==> src/rtl/rx_packet_ctrl_if.sv <==
// Byte-stream handshake between the receive sequencer and the downstream consumer.
// The master drives bytes; the slave returns byte_ready.
interface rx_packet_ctrl_if;
    logic [7:0] byte_out;
    logic       byte_valid;
    logic       byte_ready;

    modport master (output byte_out, output byte_valid, input byte_ready);
    modport slave  (input byte_out, input byte_valid, output byte_ready);
endinterface

==> src/rtl/rx_packet_ctrl.sv <==
// Packet-level receive sequencer: hunts for a preamble, slices bits at mid-bit,
// checks the access address and frames header/payload/CRC as a byte stream.
module rx_packet_ctrl #(
    parameter int          SAMPLE_RATE = 16,
    parameter logic [31:0] ACCESS_ADDR = 32'h8E89BED6,
    parameter int          AA_TOL      = 0,
    parameter int          MAX_LEN     = 37,
    parameter int          CRC_BYTES   = 3
) (
    input  logic               clk,
    input  logic               resetn,
    input  logic               en,
    input  logic               data_bit,
    input  logic               preamble_detected,
    output logic               det_en,
    output logic               pkt_start,
    output logic               pkt_end,
    output logic [1:0]         pkt_err,
    output logic               busy,
    rx_packet_ctrl_if.master   bus
);

    localparam int PH_W = (SAMPLE_RATE > 2) ? $clog2(SAMPLE_RATE) : 1;
    localparam logic [PH_W-1:0] PH_LOAD = PH_W'(SAMPLE_RATE - 1);
    localparam logic [PH_W-1:0] PH_HALF = PH_W'(SAMPLE_RATE / 2 - 1);

    typedef enum logic [1:0] {
        S_SEARCH  = 2'd0,
        S_AA      = 2'd1,
        S_HEADER  = 2'd2,
        S_PAYLOAD = 2'd3
    } state_t;

    function automatic logic [5:0] popcount32(input logic [31:0] v);
        logic [5:0] c;
        c = 6'd0;
        for (int i = 0; i < 32; i++) begin
            c = c + {5'd0, v[i]};
        end
        return c;
    endfunction

    state_t          state_r;
    logic [PH_W-1:0] phase_r;
    logic [31:0]     aa_sr_r;
    logic [4:0]      aa_cnt_r;
    logic [7:0]      byte_sr_r;
    logic [2:0]      bit_cnt_r;
    logic [5:0]      byte_cnt_r;
    logic [7:0]      len_r;
    logic [7:0]      byte_out_r;
    logic            byte_valid_r;
    logic            det_en_r;
    logic            busy_r;
    logic            pkt_start_r;
    logic            pkt_end_r;
    logic [1:0]      pkt_err_r;

    logic [31:0] aa_next_s;
    logic [7:0]  byte_next_s;
    logic        aa_ok_s;
    logic        overflow_s;
    logic        last_byte_s;

    // Bits arrive LSB-first, so each new bit enters at the top and the first bit ends at bit 0.
    assign aa_next_s   = {data_bit, aa_sr_r[31:1]};
    assign byte_next_s = {data_bit, byte_sr_r[7:1]};
    assign aa_ok_s     = (popcount32(aa_next_s ^ ACCESS_ADDR) <= 6'(AA_TOL));
    assign overflow_s  = byte_valid_r && !bus.byte_ready;
    assign last_byte_s = ({2'b00, byte_cnt_r} == (len_r + 8'(CRC_BYTES + 1)));

    // Sequencer FSM, bit slicer, byte framing and handshake, all with registered outputs.
    always_ff @(posedge clk) begin
        if (!resetn) begin
            state_r      <= S_SEARCH;
            phase_r      <= '0;
            aa_sr_r      <= 32'd0;
            aa_cnt_r     <= 5'd0;
            byte_sr_r    <= 8'd0;
            bit_cnt_r    <= 3'd0;
            byte_cnt_r   <= 6'd0;
            len_r        <= 8'd0;
            byte_out_r   <= 8'd0;
            byte_valid_r <= 1'b0;
            det_en_r     <= 1'b1;
            busy_r       <= 1'b0;
            pkt_start_r  <= 1'b0;
            pkt_end_r    <= 1'b0;
            pkt_err_r    <= 2'd0;
        end else begin
            pkt_start_r <= 1'b0;
            pkt_end_r   <= 1'b0;
            pkt_err_r   <= 2'd0;
            // The consumer handshake runs regardless of en; a load below overrides the clear.
            if (byte_valid_r && bus.byte_ready) begin
                byte_valid_r <= 1'b0;
            end
            if (en) begin
                if (state_r == S_SEARCH) begin
                    if (preamble_detected) begin
                        state_r  <= S_AA;
                        phase_r  <= PH_HALF;
                        aa_cnt_r <= 5'd0;
                        det_en_r <= 1'b0;
                        busy_r   <= 1'b1;
                    end
                end else if (phase_r != '0) begin
                    phase_r <= phase_r - 1'b1;
                end else begin
                    phase_r <= PH_LOAD;
                    case (state_r)
                        S_AA: begin
                            aa_sr_r  <= aa_next_s;
                            aa_cnt_r <= aa_cnt_r + 5'd1;
                            if (aa_cnt_r == 5'd31) begin
                                if (aa_ok_s) begin
                                    pkt_start_r <= 1'b1;
                                    state_r     <= S_HEADER;
                                    bit_cnt_r   <= 3'd0;
                                    byte_cnt_r  <= 6'd0;
                                end else begin
                                    pkt_end_r <= 1'b1;
                                    pkt_err_r <= 2'd1;
                                    state_r   <= S_SEARCH;
                                    det_en_r  <= 1'b1;
                                    busy_r    <= 1'b0;
                                end
                            end
                        end
                        S_HEADER, S_PAYLOAD: begin
                            byte_sr_r <= byte_next_s;
                            bit_cnt_r <= bit_cnt_r + 3'd1;
                            if (bit_cnt_r == 3'd7) begin
                                if (overflow_s) begin
                                    pkt_end_r <= 1'b1;
                                    pkt_err_r <= 2'd3;
                                    state_r   <= S_SEARCH;
                                    det_en_r  <= 1'b1;
                                    busy_r    <= 1'b0;
                                end else begin
                                    byte_out_r   <= byte_next_s;
                                    byte_valid_r <= 1'b1;
                                    byte_cnt_r   <= byte_cnt_r + 6'd1;
                                    if (state_r == S_HEADER && byte_cnt_r == 6'd1) begin
                                        if (byte_next_s > 8'(MAX_LEN)) begin
                                            pkt_end_r <= 1'b1;
                                            pkt_err_r <= 2'd2;
                                            state_r   <= S_SEARCH;
                                            det_en_r  <= 1'b1;
                                            busy_r    <= 1'b0;
                                        end else begin
                                            len_r   <= byte_next_s;
                                            state_r <= S_PAYLOAD;
                                        end
                                    end else if (state_r == S_PAYLOAD && last_byte_s) begin
                                        pkt_end_r <= 1'b1;
                                        pkt_err_r <= 2'd0;
                                        state_r   <= S_SEARCH;
                                        det_en_r  <= 1'b1;
                                        busy_r    <= 1'b0;
                                    end
                                end
                            end
                        end
                        default: begin
                            state_r  <= S_SEARCH;
                            det_en_r <= 1'b1;
                            busy_r   <= 1'b0;
                        end
                    endcase
                end
            end
        end
    end

    assign det_en         = det_en_r;
    assign busy           = busy_r;
    assign pkt_start      = pkt_start_r;
    assign pkt_end        = pkt_end_r;
    assign pkt_err        = pkt_err_r;
    assign bus.byte_out   = byte_out_r;
    assign bus.byte_valid = byte_valid_r;

endmodule

==> src/flat_wrapper.sv <==
// flat-port wrapper written by rule: the top's interface ports become plain ports
module rx_packet_ctrl_flat 
#(
    parameter int          SAMPLE_RATE = 16,
    parameter logic [31:0] ACCESS_ADDR = 32'h8E89BED6,
    parameter int          AA_TOL      = 0,
    parameter int          MAX_LEN     = 37,
    parameter int          CRC_BYTES   = 3
)
  (clk, resetn, en, data_bit, preamble_detected, det_en, pkt_start, pkt_end, pkt_err, busy, bus_byte_out, bus_byte_valid, bus_byte_ready);
  rx_packet_ctrl_if bus_i ();
  input  logic clk;
  input  logic resetn;
  input  logic en;
  input  logic data_bit;
  input  logic preamble_detected;
  output logic det_en;
  output logic pkt_start;
  output logic pkt_end;
  output logic [1:0] pkt_err;
  output logic busy;
  output wire logic [$bits(bus_i.byte_out)-1:0] bus_byte_out;
  output wire logic [$bits(bus_i.byte_valid)-1:0] bus_byte_valid;
  input wire logic [$bits(bus_i.byte_ready)-1:0] bus_byte_ready;
  assign bus_byte_out = bus_i.byte_out;
  assign bus_byte_valid = bus_i.byte_valid;
  assign bus_i.byte_ready = bus_byte_ready;
  rx_packet_ctrl #(.SAMPLE_RATE(SAMPLE_RATE), .ACCESS_ADDR(ACCESS_ADDR), .AA_TOL(AA_TOL), .MAX_LEN(MAX_LEN), .CRC_BYTES(CRC_BYTES)) u_core (.clk(clk), .resetn(resetn), .en(en), .data_bit(data_bit), .preamble_detected(preamble_detected), .det_en(det_en), .pkt_start(pkt_start), .pkt_end(pkt_end), .pkt_err(pkt_err), .busy(busy), .bus(bus_i));
endmodule
==> config.mk <==
export PLATFORM = asap7
export DESIGN_NAME = rx_packet_ctrl_flat
export DESIGN_NICKNAME = d
export VERILOG_FILES = /design/src/rtl/rx_packet_ctrl_if.sv /design/src/rtl/rx_packet_ctrl.sv /design/src/flat_wrapper.sv
export SDC_FILE = /design/constraint.sdc
export NUM_CORES = 1
export LEC_CHECK = 0
export ABC_AREA = 1
export BUFFER_PORTS_ARGS = -buffer_cell BUFx2_ASAP7_75t_R
export CAP_MARGIN = 20
export CORE_MARGIN = 1
export CORE_UTILIZATION = 56
export CORNER = WC
export DETAILED_ROUTE_END_ITERATION = 12
export PLACE_DENSITY = 0.8
export SLEW_MARGIN = 20
export SYNTH_ARGS = -nofsm -noshare
export SYNTH_HDL_FRONTEND = slang
export SYNTH_SLANG_ARGS = --single-unit
==> constraint.sdc <==
# times in ps, capacitances in fF
create_clock -name clk -period 1320 [get_ports clk]
set_input_delay 132 -clock clk [delete_from_list [all_inputs] [get_ports clk]]
set_output_delay 132 -clock clk [all_outputs]
set_load 10 [all_outputs]
# Word-level counts from Yosys, hierarchy flattened

Index checks and enable logic that the tools add are counted.
Widths: inputs -> output; s select.

$lt $le $gt $ge: 2
Bitwise operators: 9
Equal/unequal tests: 18
Reductions and logical operators: 22
Muxes and demuxes: 71
Add/subtract/negate cells: 36

Operators with widths:

| operator            | count |
|---|---|
| $add 6x1->6         | 30 |
| $mux 1              | 36 |
| $mux 2              | 15 |
| $mux 6              | 4 |
| $reduce_and 8->1    | 3 |
| $mux 5              | 4 |
| $not 18->18         | 1 |
| $reduce_and 6->1    | 3 |
| $mux 4              | 3 |
| $pmux 6 s2          | 1 |
| $reduce_and 4->1    | 3 |
| $add 8x3->8 const B | 1 |
| $eq 6x8->1          | 1 |
| $gt 8x6->1 const B  | 1 |
| $ne 2x1->1 const B  | 4 |
| $not 1->1           | 8 |
| $pmux 2 s2          | 2 |
| $add 6x1->6 const B | 1 |
| $eq 6x1->1 const B  | 1 |
| $le 6x1->1 const B  | 1 |
| $mux 3              | 2 |
| $ne 3x1->1 const B  | 2 |
| $pmux 1 s2          | 3 |
| $pmux 3 s2          | 1 |
| other kinds (21)    | 27 |

Input bits: 6
Output and inout port bits: 15
Logic and storage cells: 173
Bits in registers: 83

# Depth between registers and ports, before layout

Gate-level depths: netlist of the first run.

Depth in word-level cells: 38
Mapped depth: 21
Gate-level depth less buffers: 20

# Worst setup path after synthesis of the first run

No wires, ideal clock.

Path type: register to register
Start point: register u_core.aa_sr_r[2]
End point: register u_core.byte_cnt_r[1]
Slack: 46.1 ps
Data required time: 1,290.1 ps
Data arrival time: 1,243.9 ps
Clock period less this slack: 1,273.9 ps
Stages on the path, launching flop included: 18
Setup time: 29.9 ps
Cell sequence: DFFHQNx1 -> FAx1 -> XNOR2x2 -> FAx1 -> FAx1 -> FAx1 -> FAx1 -> FAx1 -> FAx1 -> INVx1 -> FAx1 -> OR3x1 -> AOI211x1 -> NAND2x1 -> OAI21x1 -> NAND2x2 -> AND2x4 -> NOR2x2

Longest elaborated chain between the ends: 35

Ends and longest elaborated chain:

| what                       | line                  | text |
|---|---|---|
| from (decl)                | rx_packet_ctrl.sv:45  | `logic [31:0] aa_sr_r;` |
| from (signal assigned)     | rx_packet_ctrl.sv:113 | `aa_sr_r <= aa_next_s;` |
| $not 18->18 (no line)      | -                     |  |
| $add 1x1->2                | rx_packet_ctrl.sv:38  | `c = c + {5'd0, v[i]};` |
| $add 6x1->6 (30 in series) | rx_packet_ctrl.sv:38  |  |
| $le 6x1->1                 | rx_packet_ctrl.sv:68  | `assign aa_ok_s = (popcount32(aa_next_s ^ ACCESS_ADDR) <= 6'(AA_TOL));` |
| $ne 2x1->1 (no line)       | -                     |  |
| $reduce_and 8->1 (no line) | -                     |  |
| to (signal assigned)       | rx_packet_ctrl.sv:143 | `byte_cnt_r <= byte_cnt_r + 6'd1;` |
| to (decl)                  | rx_packet_ctrl.sv:49  | `logic [5:0] byte_cnt_r;` |

Every way passes these cells.
A chain may end at the register's enable or synchronous reset.

# Worst setup path in the final report of the first run

Start point: register u_core.aa_sr_r[2]
End point: register u_core.byte_cnt_r[0]

The elaborated chain is that of the path after synthesis.

==> metrics, run 1 <==
Post-Syn Instances 582; total track usage 0.0782; crit path time final 1272 ps; Hold Crit Class input port to flop; Peak Freq 0.786 GHz; global-route wire length before repair 1810 um; Via density 6.47; cell-by-cell trace of the critical path FAx1 -> XNOR2x2 -> FAx1 -> FAx1 -> FAx1 -> FAx1 -> FAx1 -> FAx1 -> INVx1 -> FAx1 -> OR3x1 -> AOI211x1 -> NAND2x1 -> OAI21x1 -> NAND2x2 -> BUFx2 -> OAI21x1 -> NOR2x2; Final Skew 8.30 ps; Post-Route WL 1060 um; status finished, final reports clean; routed wl M4 71 um; Seq/Total Area, Yosys 0.335; DIE AREA 175 sq um; Sw Share 0.385; clock slew at reported path FFs 41 ps; row count 41; max cap viols 0; GRT M3 Usage 0.169; critical path's top delay family adder cells; Synth area leaders DFFHQNx1, NAND2x1, FAx1; final hold vios 0; critical path class flop to flop; CP Max Fanout 5; synth-to-layout area growth 4.18%; number of buffers created by CTS 9; HPWL after detailed placement 816 um; Diodes inserted 0; CP dominant cell by count FAx1; area occupied by multi-input gates 37.3 sq um; Synth warnings 1; Crit. End Element flop; Buf/Inv on CP 2; CP Launch Type flop; syn_area_per_cell 0.121 sq um; P_int 123 uW; clock power share 0.231; H-tree Lvls 3; R2R Setup Slk 48 ps; core area 124 sq um; number of global-route vias before repair 4,086; Comb pwr share 0.427; # DRC 0; Critical Path AT 1369 ps; grt M2 use 0.167; largest area contributor in the netlist DFFHQNx1; number of synthesized register bits 81; setup TNS 0 ps; wire length per cell 1.63 um; GRT overflow 0; post-layout util 0.593; fin. max-slew vios 0; Die Y 13.2 um; CTS tree done; worst skew pair latency 98 ps; Leak 927 nW; Worst slew margin 0.343; Mapped Nets 612; sequential share of power 0.342; pwr dens 2740 mW/mm^2; Initial Util 0.570; crit-path max cell delay 133 ps; Pre-antenna DRT Iters 2; WL M3 565 um; drt initial violations 123; Slowest-stage cell, CP FAx1; WL M2 394 um; final setup fails 0; Switch Pwr 77.4 uW; area share of the largest cell type after synthesis 0.335; Final nets 594; most used routing layer M3; RePlAce Congestion 0.495; final cycle utilization of the critical path 0.964; PortBufs 20; share of layout cells above drive strength 1 0.278; num ports 21; Worst Tran Pin Value 210 ps; Mapped Area 70.5 sq um; routed vias 4,213; Final Worst Setup Slack 47.8 ps; Synth cell types 29; storage element area 23.6 sq um; setup slack at placement 5.09 ps; Worst VDD drop 0.00139 V; CTS max path bufs 2; Root Buffer BUFx4; fill count 629; Post-DRT Antenna Nets 0; Critical Path RT 1417 ps; largest net degree at the start of global routing 39; CTS Sinks 81; Die Wd 13.2 um; M4 Use GR 0.0163
[state kept, by name (all words and copies together), names as in the netlist]
name / flops
u_core.aa_sr_r: 31
u_core.bus.byte_out: 8
u_core.phase_r: 4
u_core.aa_cnt_r: 5
u_core.busy: 1
u_core.state_r: 2
u_core.bus.byte_valid: 1
u_core.byte_cnt_r: 6
u_core.byte_sr_r: 7
u_core.len_r: 8
u_core.pkt_end: 1
u_core.pkt_err: 2
u_core.bit_cnt_r: 3
u_core.pkt_start: 1
u_core.det_en: 1
[layout make-up]
cell class / instances / area share
Clock buffer: 12 / 0.0260
Timing Repair Buffer: 35 / 0.0367
Clock inverter: 4 / 0.00874
Inverter: 109 / 0.0663
Tap cell: 82 / 0.0326
Sequential cell: 81 / 0.322
Multi-Input combinational cell: 328 / 0.508
[stage by stage]
| stage | instances | total power [mW] | hold slack [ps] | instance area (sq um) |
|---|---|---|---|---|
| 3_5_place_dp | 626 | 0.155 | 84.7 | 70.1 |
| 4_1_cts | 642 | 0.199 | 77.4 | 72.6 |
| 5_1_grt | 651 | 0.208 | 74.6 | 73.4 |
| 3_3_place_gp | 626 | 0.152 | 82.7 | 70.1 |
| 2_1_floorplan | 582 | 0.149 | 80.8 | 70.5 |
| 6_report | 651 | 0.201 | 81.2 | 73.4 |
[cells in the mapped netlist]
| cell type | number |
|---|---|
| BUFx3 | 3 |
| AOI21x1 | 27 |
| XOR2x2 | 12 |
| OA21x2 | 25 |
| NOR2x1 | 27 |
| AND5x1 | 1 |
| DFFHQNx1 | 81 |
| XNOR2x2 | 4 |
| NAND2x2 | 1 |
| INVx1 | 106 |
| AND2x2 | 13 |
| INVx2 | 2 |
| FAx1 | 24 |
| AOI221x1 | 1 |
| AND2x4 | 4 |
| AND3x1 | 18 |
| INVx5 | 1 |
| NAND2x1 | 70 |
| NAND3x1 | 9 |
| NAND3x2 | 1 |
| AO21x1 | 19 |
| NOR2x2 | 4 |
| NOR3x1 | 2 |
| OR3x1 | 6 |
| AOI211x1 | 2 |
| OAI21x1 | 16 |
| BUFx2 | 61 |
| AND4x1 | 3 |
| OA211x2 | 39 |
[cell families (layout without fill, tap and decap cells)]
| kind of cell | count (synthesis) | count (layout) | synth area share |
|---|---|---|---|
| buf+inv | 173 | 160 | 0.136 |
| simple gates | 159 | 159 | 0.220 |
| compound gates | 129 | 129 | 0.203 |
| flops | 81 | 81 | 0.335 |
| fa+ha+maj | 24 | 24 | 0.0695 |
| xor+xnor | 16 | 16 | 0.0364 |
[worst reg2reg max path, stage by stage (launching register included)]
cell      delay (ps)
DFFHQNx1         105
FAx1              91
XNOR2x2           73
FAx1             100
FAx1             122
FAx1             114
FAx1             116
FAx1             133
FAx1              57
INVx1             37
FAx1              67
OR3x1             55
AOI211x1          26
NAND2x1           23
OAI21x1           36
NAND2x2           33
BUFx2             41
OAI21x1           25
NOR2x2            20
[layout by cell type, fill, tap and decap left out]
cell and instances:
INVx1 105, DFFHQNx1 81, NAND2x1 70, OA211x2 39, BUFx2 33, NOR2x1 27, AOI21x1 27, OA21x2 25
FAx1 24, AO21x1 19, AND3x1 18, OAI21x1 16, AND2x2 13, XOR2x2 12, NAND3x1 9, BUFx4 9
OR3x1 6, XNOR2x2 4, AND2x4 4, NOR2x2 4, INVx2 3, INVx5 3, AND4x1 3, AOI211x1 2
NOR3x1 2, BUFx24 2, BUFx6f 2, NAND3x2 1, AND5x1 1, NAND2x2 1, AOI221x1 1, BUFx4f 1
INVx6 1, CKINVDCx5p33 1
[per-layer routing]
layer | share of wire | vias to the layer above
M3 | 0.53 | 165
M1 | - | 1709
M2 | 0.37 | 2312
M5 | 0.026 | 0
M6 | 0 | 0
M4 | 0.067 | 27
M7 | 0 | -
[power groups by stage]
| stage | clock (mW) | combinational, mW | sequential (mW) |
|---|---|---|---|
| 2_1_floorplan | 0 | 0.0782 | 0.0704 |
| 3_3_place_gp | 0 | 0.0807 | 0.0714 |
| 3_5_place_dp | 0 | 0.0834 | 0.0715 |
| 4_1_cts | 0.0468 | 0.0836 | 0.0689 |
| 5_1_grt | 0.0489 | 0.0898 | 0.0692 |
| 6_report | 0.0464 | 0.0859 | 0.0689 |
[worst paths after layout]
check | startpoint | endpoint | cells after the start
worst max register to register | u_core.aa_sr_r[2] | u_core.byte_cnt_r[0] | 18
worst min-delay path | data_bit | u_core.byte_sr_r[7] | 2
worst max-delay path | u_core.aa_sr_r[2] | u_core.byte_cnt_r[0] | 18
worst min register to register | u_core.bit_cnt_r[1] | u_core.bit_cnt_r[1] | 1
[repair_timing]
item                                    4_1_cts  5_1_grt
hold buffers                                  0        0
pin swaps                                     1        9
setup buffers                                 0        9
endpoints found under the setup margin        2        9
gates resized for setup                       0        4
Power figures use the tool's default switching activity.
==> run 2: changes to the inputs <==
CORE_UTILIZATION = 62   (was 56)
PLACE_DENSITY = 0.84   (was 0.8)
clock period = 1330 ps   (was 1320 ps; I/O delays follow)
==> metrics, run 2 (synthesis results as in run 1) <==
WL M3 568 um; worst reg2reg path endpoint u_core.byte_cnt_r[2]; Worst Tran Pin Value 214 ps; status finished, final reports clean; Crit. Startpoint u_core.aa_sr_r[2]; fin. max-slew vios 0; max FFs per register 31; Final nets 589; Worst slew margin 0.332; Post-DRT Antenna Nets 0; worst skew pair latency 105 ps; most frequent cells in the layout INVx1, DFFHQNx1, NAND2x1, OA211x2, BUFx2; Critical Path RT 1431 ps; RePlAce Congestion 0.517; Leak 907 nW; Die Y 12.7 um; reg2reg start u_core.aa_sr_r[2]; CTS max path bufs 2; max cap viols 0; Post-CTS Hold Fix Bufs 0; # DRC 0; wire length per cell 1.63 um; sequential share of power 0.362; crit path time final 1295 ps; core area 111 sq um; CTS Sinks 81; DIE AREA 160 sq um; CP Launch Type flop; final hold vios 0; Post-Route WL 1050 um; Pre-antenna DRT Iters 4; R2R depth 18; synth-to-layout area growth 3.23%; P_int 113 uW; num ports 21; clock slew at reported path FFs 70 ps; R2R Setup Slk 35 ps; PortBufs 20; Sw Share 0.398; routed wl M4 65 um; commonest non-fill, non-tap cell in the layout INVx1; global-route wire length before repair 1800 um; total track usage 0.0840; H-tree Lvls 3; RSZ-0062 raised after global routing true; Worst VDD drop 0.00126 V; HPWL after detailed placement 801 um; number of global-route vias before repair 4,093; row count 39; Initial Util 0.633; Setup crit end u_core.byte_cnt_r[2]; fill count 528; Area after DPL 69.8 sq um; clock power share 0.191; Reg with most FFs u_core.aa_sr_r; final setup fails 0; Hold Crit Class input port to flop; Diodes inserted 0; Crit. End Element flop; Comb pwr share 0.447; share of layout cells above drive strength 1 0.278; drt initial violations 168; Critical Path AT 1396 ps; Switch Pwr 75.3 uW; Pwr Total 189 uW; GRT overflow 0; worst hold start data_bit; number of buffers created by CTS 9; CP Max Fanout 5; largest net degree at the start of global routing 46; critical path class flop to flop; design area 72.8 sq um; Die Wd 12.7 um; Root Buffer BUFx2; Via density 6.56; pwr dens 2600 mW/mm^2; routed vias 4,210; final cycle utilization of the critical path 0.974; Final Skew 10.4 ps; WL M2 390 um; Peak Freq 0.772 GHz; CTS tree done
run 2: routing by layer:
| layer | track usage | vias to the layer above | part of all wire |
|---|---|---|---|
| M6 | 0 | 0 | 0 |
| M2 | 0.184 | 2327 | 0.37 |
| M5 | 0.0228 | 2 | 0.023 |
| M7 | 0 | - | 0 |
| M4 | 0.0211 | 32 | 0.062 |
| M3 | 0.180 | 151 | 0.54 |
| M1 | - | 1698 | - |
run 2: critical path, stage by stage (launching register included):
cell	delay, ps
DFFHQNx1	116
FAx1	93
XNOR2x2	74
FAx1	100
FAx1	121
FAx1	114
FAx1	111
FAx1	153
FAx1	54
INVx1	38
FAx1	68
OR3x1	53
AOI211x1	26
NAND2x1	22
OAI21x1	36
NAND2x2	33
BUFx6f	42
NAND2x2	19
AOI21x1	17
run 2: power groups by stage:
stage                     clock, mW  sequential, mW  combinational [mW]
after floorplan                   0          0.0699              0.0776
after global placement            0          0.0708              0.0795
after detailed placement          0          0.0709              0.0814
after CTS                    0.0363          0.0685              0.0816
after global routing         0.0381          0.0689              0.0888
final                        0.0361          0.0685              0.0846
run 2: cell type report:
type	instances	area (sq um)	share of cell area
tap	78	2.27	0.0313
sequential	81	23.6	0.325
clock inverter	5	0.948	0.0130
clock buffer	11	1.17	0.0160
timing repair buffer	30	2.35	0.0323
inverter	109	4.87	0.0669
multi-input combinational	328	37.5	0.516
run 2: how the worst min path moves through the flow:
stage | endpoint | cells past startpoint | slack (ps)
after floorplan | u_core.bit_cnt_r[1] | 1 | 81
after global placement | u_core.bit_cnt_r[1] | 1 | 83
after detailed placement | u_core.bit_cnt_r[1] | 1 | 84
after CTS | u_core.byte_sr_r[7] | 2 | 64
after global routing | u_core.byte_sr_r[7] | 2 | 55
final | u_core.byte_sr_r[7] | 2 | 66
run 2: per-stage QoR:
| step | setup slack (ps) | hold slack (ps) | utilization | instances | TNS (ps) |
|---|---|---|---|---|---|
| after global placement | 43.8 | 82.9 | 0.626 | 620 | 0 |
| after global routing | -24.5 | 54.7 | 0.653 | 642 | -186 |
| after detailed placement | 15.4 | 83.8 | 0.626 | 620 | 0 |
| final | 34.6 | 66.3 | 0.653 | 642 | 0 |
| after floorplan | 56.1 | 80.8 | - | 582 | 0 |
| after CTS | 18.5 | 63.5 | 0.645 | 636 | 0 |
run 2: repair_timing:
action	CTS	global route
pin swaps	1	7
gates resized for setup	0	9
setup buffers	0	6
setup endpoints to repair	1	9
==> run 3: changes to the inputs <==
PLACE_DENSITY = 0.82   (was 0.84)
REMOVE_ABC_BUFFERS = 1   (was default)
==> metrics, run 3 (synthesis results as in run 1) <==
GRT M3 Usage 0.177; Inst Count DP 620; Post-DRT Antenna Nets 0; final setup fails 0; # DRC 0; Post-Route WL 1040 um; M4 Use GR 0.0196; pwr dens 2590 mW/mm^2; Critical Path AT 1366 ps; CTS max path bufs 2; final cycle utilization of the critical path 0.968; RSZ-0062 raised after global routing true; row count 39; Worst Tran Pin Value 228 ps; Initial Util 0.633; Reg with most FFs u_core.aa_sr_r; crit path time final 1287 ps; Slowest-stage cell, CP FAx1; WL M3 552 um; worst skew pair latency 106 ps; status finished, final reports clean; Critical Path RT 1408 ps; commonest non-fill, non-tap cell in the layout INVx1; wire length per cell 1.61 um; synth-to-layout area growth 3.99%; drt initial violations 73; Peak Freq 0.777 GHz; clock slew at reported path FFs 72 ps; Crit. End Element flop; Worst slew margin 0.287; Final Skew 11.7 ps; critical path's top delay family adder cells; number of global-route vias before repair 4,036; Via density 6.45; share of layout cells above drive strength 1 0.279; routed vias 4,159; CP Max Fanout 9; grt M2 use 0.181; Die Wd 12.7 um; WL M2 403 um; cell-by-cell trace of the critical path FAx1 -> XNOR2x2 -> FAx1 -> FAx1 -> FAx1 -> FAx1 -> FAx1 -> FAx1 -> INVx1 -> FAx1 -> OR3x1 -> AOI211x1 -> NAND2x1 -> OAI21x1 -> BUFx6f -> AOI21x1 -> AOI211x1; final hold vios 0; Hold Crit Class input port to flop; DIE AREA 160 sq um; HPWL after detailed placement 786 um; fin. max-slew vios 0; most frequent cells in the layout INVx1, DFFHQNx1, NAND2x1, OA211x2, BUFx2; CTS Sinks 81; core area 111 sq um; Worst VDD drop 0.00114 V; fill count 560; Finished Layout Cells 645; routed wl M4 63 um; max cap viols 0; critical path class flop to flop; hold slack 67.6 ps; Buf/Inv on CP 2; Final nets 592; Root Buffer BUFx2; PortBufs 20; Die Y 12.7 um; crit-path max cell delay 131 ps; RePlAce Congestion 0.536; Leak 925 nW; CTS tree done; H-tree Lvls 3; global-route wire length before repair 1760 um; largest net degree at the start of global routing 50; max FFs per register 31; total track usage 0.0825; Post-CTS Hold Fix Bufs 0; CP dominant cell by count FAx1; most used routing layer M2; GRT overflow 0; Diodes inserted 0; CP Launch Type flop; num ports 21; Pre-antenna DRT Iters 3; number of buffers created by CTS 9
-- run 3: stage by stage --
stage                     power (mW)   util  setup WS (ps)  TNS [ps]  cell area (sq um)
after floorplan                0.145      -           56.1         0               65.8
after global placement         0.151  0.626           38.0         0               69.8
after detailed placement       0.153  0.626          -4.18     -7.60               69.8
after CTS                      0.188  0.648           8.32         0               72.2
after global routing           0.197  0.658          -22.7      -163               73.3
final                          0.190  0.658           42.6         0               73.3
-- run 3: worst reg2reg max path, stage delays in order, from the launching register on --
cell	delay [ps]
DFFHQNx1	116
FAx1	94
XNOR2x2	74
FAx1	100
FAx1	120
FAx1	123
FAx1	115
FAx1	132
FAx1	52
INVx1	37
FAx1	74
OR3x1	54
AOI211x1	25
NAND2x1	22
OAI21x1	36
BUFx6f	46
AOI21x1	21
AOI211x1	23
-- run 3: final timing paths --
check	startpoint	endpoint	slack (ps)	cells past startpoint
max	u_core.aa_sr_r[2]	u_core.bit_cnt_r[2]	43	17
min	data_bit	u_core.byte_sr_r[7]	68	2
max reg2reg	u_core.aa_sr_r[2]	u_core.bit_cnt_r[2]	43	17
min reg2reg	u_core.bit_cnt_r[1]	u_core.bit_cnt_r[1]	85	1
-- run 3: cell type report --
cell class	count	area [sq um]	share of cell area
repair buffers	33	2.77	0.0378
clock inverters	6	1.28	0.0175
multi-input cells	328	37.4	0.510
inverters	109	4.90	0.0668
clock buffers	10	1.09	0.0149
well taps	78	2.27	0.0310
flip-flops and latches	81	23.6	0.322
-- run 3: timing repair --
action | in CTS | in global routing
resized for setup | 0 | 7
pin swaps | 2 | 9
setup buffers | 0 | 7
endpoints found under the setup margin | 7 | 9
-- run 3: routing by layer --
| metal | vias up | share of wire |
|---|---|---|
| M7 | - | 0 |
| M6 | 0 | 0 |
| M5 | 0 | 0.020 |
| M4 | 22 | 0.061 |
| M3 | 146 | 0.53 |
| M2 | 2287 | 0.39 |
| M1 | 1704 | - |
-- run 3: power by group --
part           leakage [nW]  total [mW]  switching (mW)  internal, mW
clock network          29.5      0.0368          0.0227        0.0142
logic                   689      0.0846          0.0497        0.0342
registers               207      0.0684         0.00458        0.0636
